--- config.mk ---
export PLATFORM = asap7
export DESIGN_NAME = jtag_scan_controller
export DESIGN_NICKNAME = d
export VERILOG_FILES = /design/src/rtl/JtagGlobalPkg.sv /design/src/rtl/jtag_tap_tracker.sv /design/src/rtl/jtag_scan_controller.sv
export SDC_FILE = /design/constraint.sdc
export NUM_CORES = 1
export LEC_CHECK = 0
export BUFFER_PORTS_ARGS = -buffer_cell BUFx2_ASAP7_75t_R
export CORE_MARGIN = 1
export CORE_UTILIZATION = 50
export CORNER = TC
export CTS_CLUSTER_DIAMETER = 10
export DETAILED_ROUTE_END_ITERATION = 6
export HOLD_SLACK_MARGIN = 6.0
export PLACE_DENSITY_LB_ADDON = 0.05
export SKIP_CTS_REPAIR_TIMING = 1
export SLEW_MARGIN = 20
export SYNTH_ARGS = -nofsm -noshare
export SYNTH_HDL_FRONTEND = slang
export SYNTH_SLANG_ARGS = --single-unit
--- constraint.sdc ---
# times in ps, capacitances in fF
create_clock -name clk -period 486 [get_ports clk]
set_clock_uncertainty 20 [all_clocks]
set_input_delay 97.2 -clock clk [delete_from_list [all_inputs] [get_ports clk]]
set_output_delay 97.2 -clock clk [all_outputs]
set_load 2 [all_outputs]
--- src/rtl/JtagGlobalPkg.sv ---
// Shared types and constants for the JTAG scan controller: TAP state
// encoding (IEEE 1149.1), command types, controller FSM states and the
// Tms preambles that walk the TAP from Run-Test/Idle into a shift state.
package JtagGlobalPkg;

  localparam int MAX_LEN_DEFAULT = 32;

  // Tms=1 cycles in a TAP reset sequence; a single Tms=0 cycle follows.
  localparam int RST_TMS_CYCLES = 5;

  // Tms preambles, bit i is driven in preamble cycle i.
  localparam int         IR_PRE_LEN = 4;
  localparam logic [3:0] IR_TMS_PRE = 4'b0011;  // 1,1,0,0
  localparam int         DR_PRE_LEN = 3;
  localparam logic [3:0] DR_TMS_PRE = 4'b0001;  // 1,0,0

  typedef enum logic [3:0] {
    TAP_EX2DR   = 4'h0,
    TAP_EX1DR   = 4'h1,
    TAP_SHDR    = 4'h2,
    TAP_PAUSEDR = 4'h3,
    TAP_SELIR   = 4'h4,
    TAP_UPDDR   = 4'h5,
    TAP_CAPDR   = 4'h6,
    TAP_SELDR   = 4'h7,
    TAP_EX2IR   = 4'h8,
    TAP_EX1IR   = 4'h9,
    TAP_SHIR    = 4'hA,
    TAP_PAUSEIR = 4'hB,
    TAP_RTI     = 4'hC,
    TAP_UPDIR   = 4'hD,
    TAP_CAPIR   = 4'hE,
    TAP_TLR     = 4'hF
  } tap_state_e;

  typedef enum logic [1:0] {
    CMD_IR       = 2'b00,
    CMD_DR       = 2'b01,
    CMD_TAP_RST  = 2'b10,
    CMD_IDLE_RUN = 2'b11
  } cmd_type_e;

  typedef enum logic [2:0] {
    INIT_RST,
    IDLE,
    GOTO_SHIFT,
    SHIFT,
    EXIT,
    RESP
  } ctrl_state_e;

endpackage

--- src/rtl/jtag_tap_tracker.sv ---
// Combinational IEEE 1149.1 TAP transition table: next TAP state from the
// current state and the Tms value driven during this TCK cycle.
module jtag_tap_tracker
  import JtagGlobalPkg::*;
(
  input  logic       Tms,
  input  logic [3:0] state,
  output logic [3:0] next_state
);

  tap_state_e cur;
  tap_state_e nxt;

  assign cur        = tap_state_e'(state);
  assign next_state = nxt;

  // Standard TAP transition table.
  always_comb begin
    // NOTE: every output of a combinational block gets a default before the
    // case, so no path leaves it unassigned and no latch is inferred.
    nxt = TAP_TLR;
    case (cur)
      TAP_TLR:     nxt = Tms ? TAP_TLR   : TAP_RTI;
      TAP_RTI:     nxt = Tms ? TAP_SELDR : TAP_RTI;
      TAP_SELDR:   nxt = Tms ? TAP_SELIR : TAP_CAPDR;
      TAP_CAPDR:   nxt = Tms ? TAP_EX1DR : TAP_SHDR;
      TAP_SHDR:    nxt = Tms ? TAP_EX1DR : TAP_SHDR;
      TAP_EX1DR:   nxt = Tms ? TAP_UPDDR : TAP_PAUSEDR;
      TAP_PAUSEDR: nxt = Tms ? TAP_EX2DR : TAP_PAUSEDR;
      TAP_EX2DR:   nxt = Tms ? TAP_UPDDR : TAP_SHDR;
      TAP_UPDDR:   nxt = Tms ? TAP_SELDR : TAP_RTI;
      TAP_SELIR:   nxt = Tms ? TAP_TLR   : TAP_CAPIR;
      TAP_CAPIR:   nxt = Tms ? TAP_EX1IR : TAP_SHIR;
      TAP_SHIR:    nxt = Tms ? TAP_EX1IR : TAP_SHIR;
      TAP_EX1IR:   nxt = Tms ? TAP_UPDIR : TAP_PAUSEIR;
      TAP_PAUSEIR: nxt = Tms ? TAP_EX2IR : TAP_PAUSEIR;
      TAP_EX2IR:   nxt = Tms ? TAP_UPDIR : TAP_SHIR;
      TAP_UPDIR:   nxt = Tms ? TAP_SELDR : TAP_RTI;
      default:     nxt = TAP_TLR;
    endcase
  end

endmodule

--- src/rtl/jtag_scan_controller.sv ---
// JTAG scan controller: accepts IR/DR scan, TAP reset and idle-run commands,
// sequences Tms/Tdi one bit per clk (one TCK), captures Tdo LSB first and
// returns it through a valid/ready response port.
// Optional feature: define JTAG_TRST_PULSE_EN to pull Trst low during the
// five Tms=1 cycles of every TAP reset sequence; otherwise Trst is tied high.
module jtag_scan_controller
  import JtagGlobalPkg::*;
#(
  parameter int MAX_LEN = MAX_LEN_DEFAULT
) (
  input  logic        clk,
  input  logic        reset,
  input  logic        cmd_valid,
  output logic        cmd_ready,
  input  logic [1:0]  cmd_type,
  input  logic [5:0]  cmd_len,
  input  logic [31:0] cmd_data,
  output logic        rsp_valid,
  input  logic        rsp_ready,
  output logic [31:0] rsp_data,
  output logic        Tms,
  output logic        Tdi,
  output logic        Trst,
  input  logic        Tdo,
  output logic        busy,
  output logic [3:0]  tap_state
);

  localparam logic [5:0] LEN_CAP  = 6'(MAX_LEN);
  // Counter value of the single Tms=0 cycle that closes a TAP reset.
  localparam logic [5:0] RST_LAST = 6'(RST_TMS_CYCLES);

  ctrl_state_e state_q, state_d;
  logic [5:0]  cnt_q, cnt_d;
  cmd_type_e   op_q;
  logic [5:0]  len_q;
  logic [31:0] data_q;
  logic [31:0] rsp_q;
  logic        rst_rsp_q;    // current TAP reset came from a command and owes a response
  logic [3:0]  tap_q, tap_d;

  cmd_type_e   cmd_op;
  logic [5:0]  len_eff;
  logic [5:0]  pre_last;
  logic [5:0]  last_idx;
  logic        accept;
  logic        capture;
  logic        is_scan;

  assign cmd_op   = cmd_type_e'(cmd_type);
  // Scan lengths clamp to MAX_LEN; an idle run counts cycles and is not clamped.
  assign len_eff  = (cmd_op == CMD_IDLE_RUN || cmd_len <= LEN_CAP) ? cmd_len : LEN_CAP;
  assign pre_last = (op_q == CMD_IR) ? 6'(IR_PRE_LEN - 1) : 6'(DR_PRE_LEN - 1);
  assign last_idx = len_q - 6'd1;
  assign is_scan  = (op_q == CMD_IR) || (op_q == CMD_DR);
  assign accept   = cmd_valid & cmd_ready;

  assign busy      = (state_q != IDLE);
  assign rsp_data  = rsp_q;
  assign tap_state = tap_q;

`ifdef JTAG_TRST_PULSE_EN
  // Trst pulses low with the Tms=1 run of a TAP reset, but stays high while
  // the controller itself is held in reset.
  assign Trst = ~((state_q == INIT_RST) && (cnt_q < RST_LAST) && !reset);
`else
  assign Trst = 1'b1;
`endif

  // Controller state and cycle counter.
  always_ff @(posedge clk or posedge reset) begin
    // NOTE: clocked state uses non-blocking assignments so every register
    // samples pre-edge values regardless of block evaluation order.
    if (reset) begin
      state_q <= INIT_RST;
      cnt_q   <= '0;
    end else begin
      state_q <= state_d;
      cnt_q   <= cnt_d;
    end
  end

  // Next-state logic and TAP/handshake outputs.
  always_comb begin
    state_d   = state_q;
    cnt_d     = cnt_q;
    cmd_ready = 1'b0;
    rsp_valid = 1'b0;
    Tms       = 1'b0;
    Tdi       = 1'b0;
    capture   = 1'b0;
    case (state_q)
      INIT_RST: begin
        Tms   = (cnt_q < RST_LAST);
        cnt_d = cnt_q + 6'd1;
        if (cnt_q == RST_LAST) begin
          cnt_d   = '0;
          state_d = rst_rsp_q ? RESP : IDLE;
        end
      end
      IDLE: begin
        cmd_ready = 1'b1;
        if (cmd_valid) begin
          cnt_d = '0;
          case (cmd_op)
            CMD_TAP_RST:  state_d = INIT_RST;
            CMD_IDLE_RUN: state_d = (cmd_len == 6'd0) ? RESP : SHIFT;
            default:      state_d = (len_eff == 6'd0) ? RESP : GOTO_SHIFT;
          endcase
        end
      end
      GOTO_SHIFT: begin
        Tms   = (op_q == CMD_IR) ? IR_TMS_PRE[cnt_q[1:0]] : DR_TMS_PRE[cnt_q[1:0]];
        cnt_d = cnt_q + 6'd1;
        if (cnt_q == pre_last) begin
          cnt_d   = '0;
          state_d = SHIFT;
        end
      end
      SHIFT: begin
        // Idle runs reuse this state with Tms and Tdi held low.
        if (is_scan) begin
          Tms     = (cnt_q == last_idx);
          Tdi     = data_q[cnt_q[4:0]];
          capture = 1'b1;
        end
        cnt_d = cnt_q + 6'd1;
        if (cnt_q == last_idx) begin
          cnt_d   = '0;
          state_d = is_scan ? EXIT : RESP;
        end
      end
      EXIT: begin
        // Exit1 -> Update (Tms=1), Update -> Run-Test/Idle (Tms=0).
        Tms   = (cnt_q == 6'd0);
        cnt_d = cnt_q + 6'd1;
        if (cnt_q == 6'd1) begin
          cnt_d   = '0;
          state_d = RESP;
        end
      end
      RESP: begin
        rsp_valid = 1'b1;
        if (rsp_ready) state_d = IDLE;
      end
      default: state_d = INIT_RST;
    endcase
  end

  // Command capture and Tdo sampling; a new accept clears stale response bits.
  always_ff @(posedge clk or posedge reset) begin
    if (reset) begin
      op_q      <= CMD_IR;
      len_q     <= '0;
      data_q    <= '0;
      rsp_q     <= '0;
      rst_rsp_q <= 1'b0;
    end else if (accept) begin
      op_q      <= cmd_op;
      len_q     <= len_eff;
      data_q    <= cmd_data;
      rsp_q     <= '0;
      rst_rsp_q <= (cmd_op == CMD_TAP_RST);
    end else if (capture) begin
      rsp_q[cnt_q[4:0]] <= Tdo;
    end
  end

  // Tracked TAP state follows the Tms driven in each cycle.
  always_ff @(posedge clk or posedge reset) begin
    if (reset) tap_q <= TAP_TLR;
    else       tap_q <= tap_d;
  end

  jtag_tap_tracker u_tap_tracker (
    .Tms        (Tms),
    .state      (tap_q),
    .next_state (tap_d)
  );

endmodule

==> reports/summary.txt, run 1 <==
worst path bufs/invs - 2
DRT Pass-1 Iters - 4
core area - 148.3 µm²
Via density - 6.869
sequential fraction of the synthesis area - 43.32%
period utilisation layout - 97.33%
final hold violations - 0
Cell Chain, Critical Path - BUFx6f > NAND2x1 > OA211x2 > OR3x1 > AO33x2 > OA21x2 > BUFx2
Largest stage delay, worst path - 75 ps
worst reg2reg path endpoint - rst_rsp_q
area grow syn2layout - 17.32%
slowest CP cell - DFFASRHQNx1
post-synth top area cell - DFFASRHQNx1
Min-Delay Path Class - in -> async
routed len/inst - 1.899 µm
Die Area - 203.5 µm²
reg2reg start - state_q[0]
Synth top cells by count - 86 x DFFASRHQNx1, 72 x INVx1, 57 x NAND2x1
die height - 14.27 µm
Worst IR Drop VDD - 2695 µV
synthesized cell area - 75.25 µm²
Avg Synthesized Cell Area - 0.1334 µm²
M2 wire length - 581 µm
Post-Route WL - 1555 µm
Slew Viols, Final - 0
final total power - 992.5 µW
fmax - 2114 MHz
cell with the most instances after synthesis - DFFASRHQNx1
cells on worst reg2reg path - 6
share of cells above drive strength 1 - 30.73%
Crit path max-delay family - compound AO/OA/AOI/OAI gates
initial core utilization - 50.75%
Async S/R FF share, synth - 100.0%
Worst setup EP type - primary output
Setup WS pre-CTS - 67.09 ps
CP max FO - 33
Ports - 87
fin nets - 769
ANT cells - 0
crit path from - cnt_q[1]
H-tree depth - 3
largest net degree at the start of global routing - 48
Worst-path clk slew - 28 ps
GR Util All Layers - 9.379%
flops & latches, synth - 86
Post-Place Cells - 793
Final HPWL DP - 1105 µm
top cell type's share of synthesized area - 43.32%
arrival time worst endpoint - 356 ps
WP data required - 369 ps
Synth cell types - 33
Switching Share - 41.47%
pwr/cell area - 11,240 nW/µm²
DR WL M3 - 772 µm
GPL Wtd Cong - 0.5649
Final WS setup - 13.00 ps
Cell Rows - 45
CTS root buf - BUFx4
vias in the first global route - 5,192
Placed Area - 85.69 µm²
WP depth - 7
min Tclk post-route - 473.0 ps
Internal - 580.9 µW
die width - 14.27 µm
clock sinks - 86
Combinational Power Share - 55.5%
status - completed
CP endpoint - Tdi
Cell Count, Final, Fillers Out - 819
post-synthesis instance total - 564
synth top area cells - DFFASRHQNx1 43%, NAND2x1 6.6%, OA21x2 6.4%
via count - 5,626
RSZ-0062 raised after global routing - false
CTS tree - built
1st-iter DRT viols - 147
final instance area - 88.28 µm²
Slew @ Worst Pin - 168.9 ps
max cap viols - 0
IO buf count - 85
Seq pwr share - 32.2%
total net switching power - 411.5 µW
Leak Pwr - 63.34 nW
Syn. warnings - 1
grt ovf - 0
Routed Antenna Nets - 0
clock power share - 12.3%
first-pass GRT wire length - 2529 µm
worst-skew pair later-pin latency - 66 ps
Setup TNS Final - 0 ps
top_reg_cell synth - DFFASRHQNx1
Final setup viols - 0
critical path class - reg -> out
Slew Limit Headroom - 47.22%
CTS Buf Count - 9
startpoint class of the critical path - flip-flop
DRC - 0
DR top layer - M5
flop-to-flop setup slack - 103 ps
Max clock buf depth - 2
fillers - 818
DR WL M4 - 155 µm
-- power groups by stage --
stage	sequential (mW)	clock (mW)	combinational, mW
CTS	0.324	0.125	0.535
global route	0.323	0.131	0.579
floorplan	0.313	0	0.486
global placement	0.330	0	0.528
finish	0.319	0.122	0.551
detailed placement	0.330	0	0.533
-- how the worst min path moves through the flow --
stage	from	cells after the start	end	slack, ps
2_1_floorplan	rst_rsp_q	2	rst_rsp_q	48
3_3_place_gp	rsp_data[22]	2	rsp_data[22]	50
3_5_place_dp	rst_rsp_q	2	rst_rsp_q	51
4_1_cts	cmd_data[1]	2	data_q[1]	27
5_1_grt	cmd_data[1]	2	data_q[1]	24
6_report	reset	2	rsp_data[22]	28
-- cell type report --
cell class              instances  area, µm²  area share (%)
tie cells                      87      3.805           4.310
clock buffers                  11      1.166           1.321
repair buffers                109      8.413           9.529
multi-input cells             358      36.01           40.79
flip-flops and latches         86      32.60           36.93
well taps                      90      2.624           2.973
clock inverters                 5     0.4082          0.4624
inverters                      73      3.251           3.683
-- layer usage --
metal | up-vias | track usage, %
M7 | - | 0
M6 | 0 | 0
M5 | 0 | 2.890
M4 | 47 | 3.002
M3 | 350 | 18.46
M2 | 3080 | 21.59
M1 | 2149 | -
-- sequential cells by signal, indices dropped and copies added, names as in the netlist --
signal / cells
rsp_data: 32
state_q: 3
op_q: 2
tap_state: 4
rst_rsp_q: 1
data_q: 32
cnt_q: 6
len_q: 6
-- cell usage in the layout, fill, tap and decap left out, types with 2 or more instances in the layout --
| master | instances |
|---|---|
| INVx3 | 4 |
| XNOR2x2 | 4 |
| BUFx3 | 22 |
| AOI21x1 | 6 |
| BUFx4 | 9 |
| BUFx2 | 86 |
| BUFx6f | 2 |
| OR2x2 | 5 |
| INVx2 | 2 |
| NOR2x1 | 3 |
| XNOR2x1 | 3 |
| OA211x2 | 24 |
| AND2x2 | 9 |
| DFFASRHQNx1 | 86 |
| OAI21x1 | 31 |
| AOI211x1 | 2 |
| NAND2x1 | 57 |
| NOR3x1 | 3 |
| OR5x1 | 2 |
| OR3x1 | 51 |
| TIEHIx1 | 87 |
| INVx1 | 70 |
| OA21x2 | 47 |
| AO21x1 | 31 |
| AND3x1 | 44 |
| OA31x2 | 2 |
| AO32x1 | 4 |
| AND4x1 | 11 |
| OR4x1 | 10 |
| NAND3x1 | 2 |
-- cell families (layout without fill, tap and decap cells) --
logic type                count (synthesis)  after routing  share of synthesized area, %
DFF                                      86             86                         43.32
and+or+nand+nor                         198            198                         24.03
buffers and inverters                   119            198                         8.777
AOI/OAI and AO/OA                       152            152                         22.05
xor gates and xnor gates                  8              8                         1.763
other                                     1             87                       0.05813
-- stage by stage --
step	util, %	hold slack (ps)
finish	59.54	27.67
global route	59.54	24.01
CTS	58.85	27.09
detailed placement	57.79	50.65
global placement	57.79	50.07
floorplan	-	48.26
-- worst reg2reg max path: cells and delay by family (launching register included) --
family / cells / stage delay (ps)
simple gates: 3 / 160
buf+inv: 2 / 85
flops: 1 / 74
compound gates: 1 / 26
Note: power is estimated with default switching activity, not from simulation.
==> inputs of run 2 (changes only) <==
- BUFFER_PORTS_ARGS: -buffer_cell BUFx2_ASAP7_75t_R -> -buffer_cell BUFx4_ASAP7_75t_R
==> reports/summary.txt, run 2 (synthesis gave the netlist of run 1 again) <==
arrival time worst endpoint - 355 ps (about the same)
period utilisation layout - 97.18% (-0.15 points)
Final HPWL DP - 1118 µm (+1.2%)
final total power - 1.025 mW (+3.3%)
Post-Route WL - 1556 µm (about the same)
ANT cells - 0 (unchanged)
RSZ-0062 raised after global routing - false
worst-skew pair later-pin latency - 65 ps (about the same)
grt ovf - 0 (unchanged)
Ports - 87 (unchanged)
fin nets - 769 (unchanged)
share of cells above drive strength 1 - 30.73% (unchanged)
Slew @ Worst Pin - 209.4 ps (+40.50 ps)
Setup WS pre-CTS - 57.32 ps (-9.773 ps)
Cell Chain, Critical Path - AND4x2 > NOR3x1 > OR4x1 > NOR3x1 > AO21x2 > BUFx4
Final WS setup - 13.72 ps (+0.7174 ps)
die height - 14.27 µm (unchanged)
pwr/cell area - 11,230 nW/µm² (about the same)
Routed Antenna Nets - 0 (unchanged)
Final setup viols - 0 (unchanged)
CP most frequent cell - NOR3x1
Core Util, Final - 61.56% (+2.0 points)
Slew Limit Headroom - 34.57% (-13 points)
Largest stage delay, worst path - 76 ps (about the same)
Cell Rows - 45 (unchanged)
Die Area - 203.5 µm² (unchanged)
Worst-path clk slew - 26 ps (-2 ps)
final instance area - 91.29 µm² (+3.4%)
commonest non-fill, non-tap cell in the layout - BUFx4
Setup TNS Final - 0 ps (unchanged)
Cell Count, Final, Fillers Out - 819 (unchanged)
WP depth - 6 (-1)
initial core utilization - 50.75% (unchanged)
Crit path max-delay family - simple AND/OR/NAND/NOR gates
startpoint class of the critical path - flip-flop
Slew Viols, Final - 0 (unchanged)
status - completed
most frequent cells in the layout - 94 x BUFx4, 87 x TIEHIx1, 86 x DFFASRHQNx1, 70 x INVx1, 57 x NAND2x1
H-tree depth - 3 (unchanged)
Post-Place Cells - 793 (unchanged)
fmax - 2117 MHz (+0.15%)
cells on worst reg2reg path - 6 (unchanged)
hold slack - 37.97 ps (+10.30 ps)
1st-iter DRT viols - 157 (+6.8%)
fillers - 833 (+1.8%)
DRT Pass-1 Iters - 4 (unchanged)
CP max FO - 5 (-85%)
routed len/inst - 1.900 µm (about the same)
Worst setup EP type - primary output
IO buf count - 85 (unchanged)
CTS Buf Count - 9 (unchanged)
Leak Pwr - 70.40 nW (+11%)
WHS Path Cells - 2
WP data required - 369 ps (about the same)
area grow syn2layout - 21.31%
final hold violations - 0 (unchanged)
vias in the first global route - 5,310 (+2.3%)
CTS tree - built
slowest CP cell - DFFASRHQNx1
core area - 148.3 µm² (unchanged)
critical path class - reg -> out
Max clock buf depth - 2 (unchanged)
min Tclk post-route - 472.3 ps (-0.7174 ps)
CTS root buf - BUFx4
via count - 5,633 (+0.12%)
DRC - 0 (unchanged)
GPL Wtd Cong - 0.5571 (-1.4%)
max cap viols - 0 (unchanged)
Multi-input gate area - 36.01 µm² (unchanged)
first-pass GRT wire length - 2529 µm (unchanged)
GR Util All Layers - 9.415% (+0.036 points)
clock sinks - 86 (unchanged)
worst path bufs/invs - 1 (-1)
Placed Area - 88.40 µm² (+3.2%)
die width - 14.27 µm (unchanged)
FF+latch area - 32.60 µm² (unchanged)
Min-Delay Path Class - in -> reg
largest net degree at the start of global routing - 64 (+33%)
Via density - 6.878 (+0.12%)
Worst IR Drop VDD - 2881 µV (+6.9%)
## run 2: path summary, 6_finish.rpt
check / startpoint / to / slack (ps)
max: len_q[1] / Tms / 14
min: cmd_data[23] / data_q[23] / 38
max reg2reg: state_q[2] / rsp_data[16] / 126
min reg2reg: rsp_data[18] / rsp_data[18] / 50
max in group asynchronous: reset / rsp_data[11] / 282
min in group asynchronous: reset / data_q[9] / 57
## run 2: per-layer routing
metal | track usage [%] | wire length (µm) | vias to the layer above | share of wire, %
M1 | - | - | 2148 | -
M2 | 21.02 | 570 | 3081 | 37
M3 | 19.01 | 791 | 347 | 51
M4 | 2.792 | 142 | 57 | 9.1
M5 | 3.248 | 52 | 0 | 3.3
M6 | 0 | 0 | 0 | 0
M7 | 0 | 0 | - | 0
## run 2: cell type report
cell class	count	area share, %
Clock inverter	4	0.3674
Tie cell	87	4.169
Multi-Input combinational cell	358	39.45
Timing Repair Buffer	109	12.25
Inverter	73	3.562
Sequential cell	86	35.71
Tap cell	90	2.875
Clock buffer	12	1.613
## run 2: report_power, final
part	total (mW)	switching [mW]	internal, mW
Combinational	0.574	0.289	0.285
Sequential	0.318	0.0521	0.266
Clock	0.134	0.0739	0.0596
## run 2: worst register-to-register path, stage by stage, from the launching register on
cell	delay (ps)
DFFASRHQNx1	84
BUFx3	37
AND4x1	62
NAND2x1	29
OR3x1	59
OAI21x1	23
AND3x1	29
==> inputs of run 3 (changes only) <==
- ABC_AREA: not set -> 1
==> reports/summary.txt, run 3 <==
status - completed
Worst-path clk slew - 30 ps (+3 ps)
initial core utilization - 50.70% (-0.051 points)
period utilisation layout - 96.99% (-0.19 points)
area grow syn2layout - 20.64%
first-pass GRT wire length - 2541 µm (+0.47%)
Slew @ Worst Pin - 212.0 ps (+2.663 ps)
Leak Pwr - 70.86 nW (+0.65%)
Cell Chain, Critical Path - INVx2 > AND3x1 > AND3x1 > AO21x1 > INVx1 > NAND2x2 > BUFx4
Slew Viols, Final - 0 (unchanged)
commonest non-fill, non-tap cell in the layout - INVx1
Largest stage delay, worst path - 79 ps (+4 ps)
Max clock buf depth - 2 (unchanged)
Via density - 6.554 (-4.7%)
min Tclk post-route - 471.4 ps (-0.9211 ps)
Final HPWL DP - 1193 µm (+6.7%)
share of cells above drive strength 1 - 26.42% (-4.3 points)
M4 usage - 2.573% (-0.22 points)
CTS root buf - BUFx4
grt ovf - 0 (unchanged)
CTS tree - built
final total power - 1.193 mW (+16%)
routed len/inst - 1.818 µm (-4.3%)
synth top area cells - DFFASRHQNx1 42%, AO21x1 7.4%, NOR2x1 7.4%
die width - 14.53 µm (+1.9%)
arrival time worst endpoint - 354 ps (about the same)
Cell Rows - 46 (+2.2%)
GR Util All Layers - 9.317% (-0.098 points)
Slew Limit Headroom - 33.74% (-0.83 points)
Cell Count, Final, Fillers Out - 868 (+6.0%)
Async S/R FF share, synth - 100.0% (unchanged)
top_reg_cell synth - DFFASRHQNx1
DRT Pass-1 Iters - 4 (unchanged)
CTS Buf Count - 9 (unchanged)
post-synthesis instance total - 602 (+6.7%)
GRT M2 Usage - 23.25% (+2.2 points)
worst-skew pair later-pin latency - 67 ps (+2 ps)
Routed Antenna Nets - 0 (unchanged)
pwr/cell area - 12,590 nW/µm² (+12%)
slowest CP cell - DFFASRHQNx1
critical path class - reg -> out
CP max FO - 5 (unchanged)
fin nets - 816 (+6.1%)
core area - 154.9 µm² (+4.5%)
Placed Area - 91.59 µm² (+3.6%)
cell with the most instances after synthesis - INVx1
flops & latches, synth - 86 (unchanged)
sequential fraction of the synthesis area - 41.51% (-1.8 points)
Worst setup EP type - primary output
fmax - 2122 MHz (+0.20%)
Ports - 87 (unchanged)
startpoint class of the critical path - flip-flop
post-synth top area cell - DFFASRHQNx1
die height - 14.53 µm (+1.9%)
Syn. warnings - 1 (unchanged)
clock sinks - 86 (unchanged)
Post-Route WL - 1578 µm (+1.4%)
GPL Wtd Cong - 0.5388 (-3.3%)
max cap viols - 0 (unchanged)
via count - 5,689 (+0.99%)
GR peak layer - M2
top cell type's share of synthesized area - 41.51% (-1.8 points)
DRC - 0 (unchanged)
1st-iter DRT viols - 99 (-37%)
Setup TNS Final - 0 ps (unchanged)
IO buf count - 85 (unchanged)
Worst IR Drop VDD - 3305 µV (+15%)
final hold violations - 0 (unchanged)
CP most frequent cell - AND3x1
Synth top cells by count - 111 x INVx1, 86 x DFFASRHQNx1, 66 x AO21x1, 66 x NOR2x1, 48 x AND3x1
synthesized cell area - 78.54 µm² (+4.4%)
M3 usage - 17.20% (-1.8 points)
Synth cell types - 39 (+18%)
Avg Synthesized Cell Area - 0.1305 µm² (-2.2%)
Post-Place Cells - 841 (+6.1%)
Die Area - 211.2 µm² (+3.8%)
WP data required - 369 ps (about the same)
ANT cells - 0 (unchanged)
Min-Delay Path Class - in -> reg
fillers - 881 (+5.8%)
vias in the first global route - 5,097 (-4.0%)
Final setup viols - 0 (unchanged)
most frequent cells in the layout - 107 x INVx1, 94 x BUFx4, 87 x TIEHIx1, 86 x DFFASRHQNx1, 66 x AO21x1
largest net degree at the start of global routing - 83 (+30%)
final instance area - 94.76 µm² (+3.8%)
H-tree depth - 3 (unchanged)
## run 3: metrics by stage
step | hold WS [ps] | utilization [%] | setup WS, ps
final | 32.99 | 61.16 | 14.64
after floorplan | 38.68 | - | 35.25
after detailed placement | 42.53 | 59.12 | 45.21
after global routing | 28.43 | 61.16 | -1.375
after global placement | 42.24 | 59.12 | 52.28
after CTS | 31.48 | 60.34 | -31.44
## run 3: cells by family (layout without fill, tap and decap cells)
family / Yosys count / after routing / synth area share, %
compound gates: 166 / 166 / 22.98
flops: 86 / 86 / 41.51
simple gates: 187 / 187 / 23.07
xor+xnor: 8 / 8 / 1.652
buf+inv: 154 / 242 / 10.73
other cells: 1 / 87 / 0.05569
## run 3: final timing paths
path                       slack (ps)  cells after the start         start           end
max                                15                      7    state_q[1]           Tms
min reg2reg                        41                      1  tap_state[0]  tap_state[2]
min in group asynchronous          55                      2         reset       op_q[1]
min                                33                      2  cmd_data[26]    data_q[26]
max in group asynchronous         267                      3         reset      cnt_q[5]
max reg2reg                       120                      7    state_q[0]  rsp_data[15]
## run 3: worst max-delay path, delay by kind of cell (launching register included)
family          cells  cell delay [ps]
simple gates        3               95
compound gates      1               28
flops               1               79
buf+inv             3               83
## run 3: where the power goes
part / switching [mW] / internal [mW] / leakage, nW
Combinational: 0.401 / 0.308 / 55.1
Sequential: 0.0696 / 0.285 / 13.7
Clock: 0.0791 / 0.0502 / 2.05
## run 3: final cells by class
type                       count  area [µm²]  share of cell area [%]
clock inverter                 5      0.6998                  0.7386
clock buffer                  11       1.196                   1.262
sequential                    86       32.60                   34.41
inverter                     122       5.642                   5.955
tie                           87       3.805                   4.016
timing repair buffer         104       10.51                   11.09
multi-input combinational    361       37.62                   39.70
tap                           92       2.683                   2.831
## run 3: routing by layer
layer | part of all wire, % | wire length (µm)
M2 | 40 | 632
M3 | 47 | 746
M4 | 9.4 | 149
M5 | 3.1 | 49
M6 | 0 | 0
M7 | 0 | 0
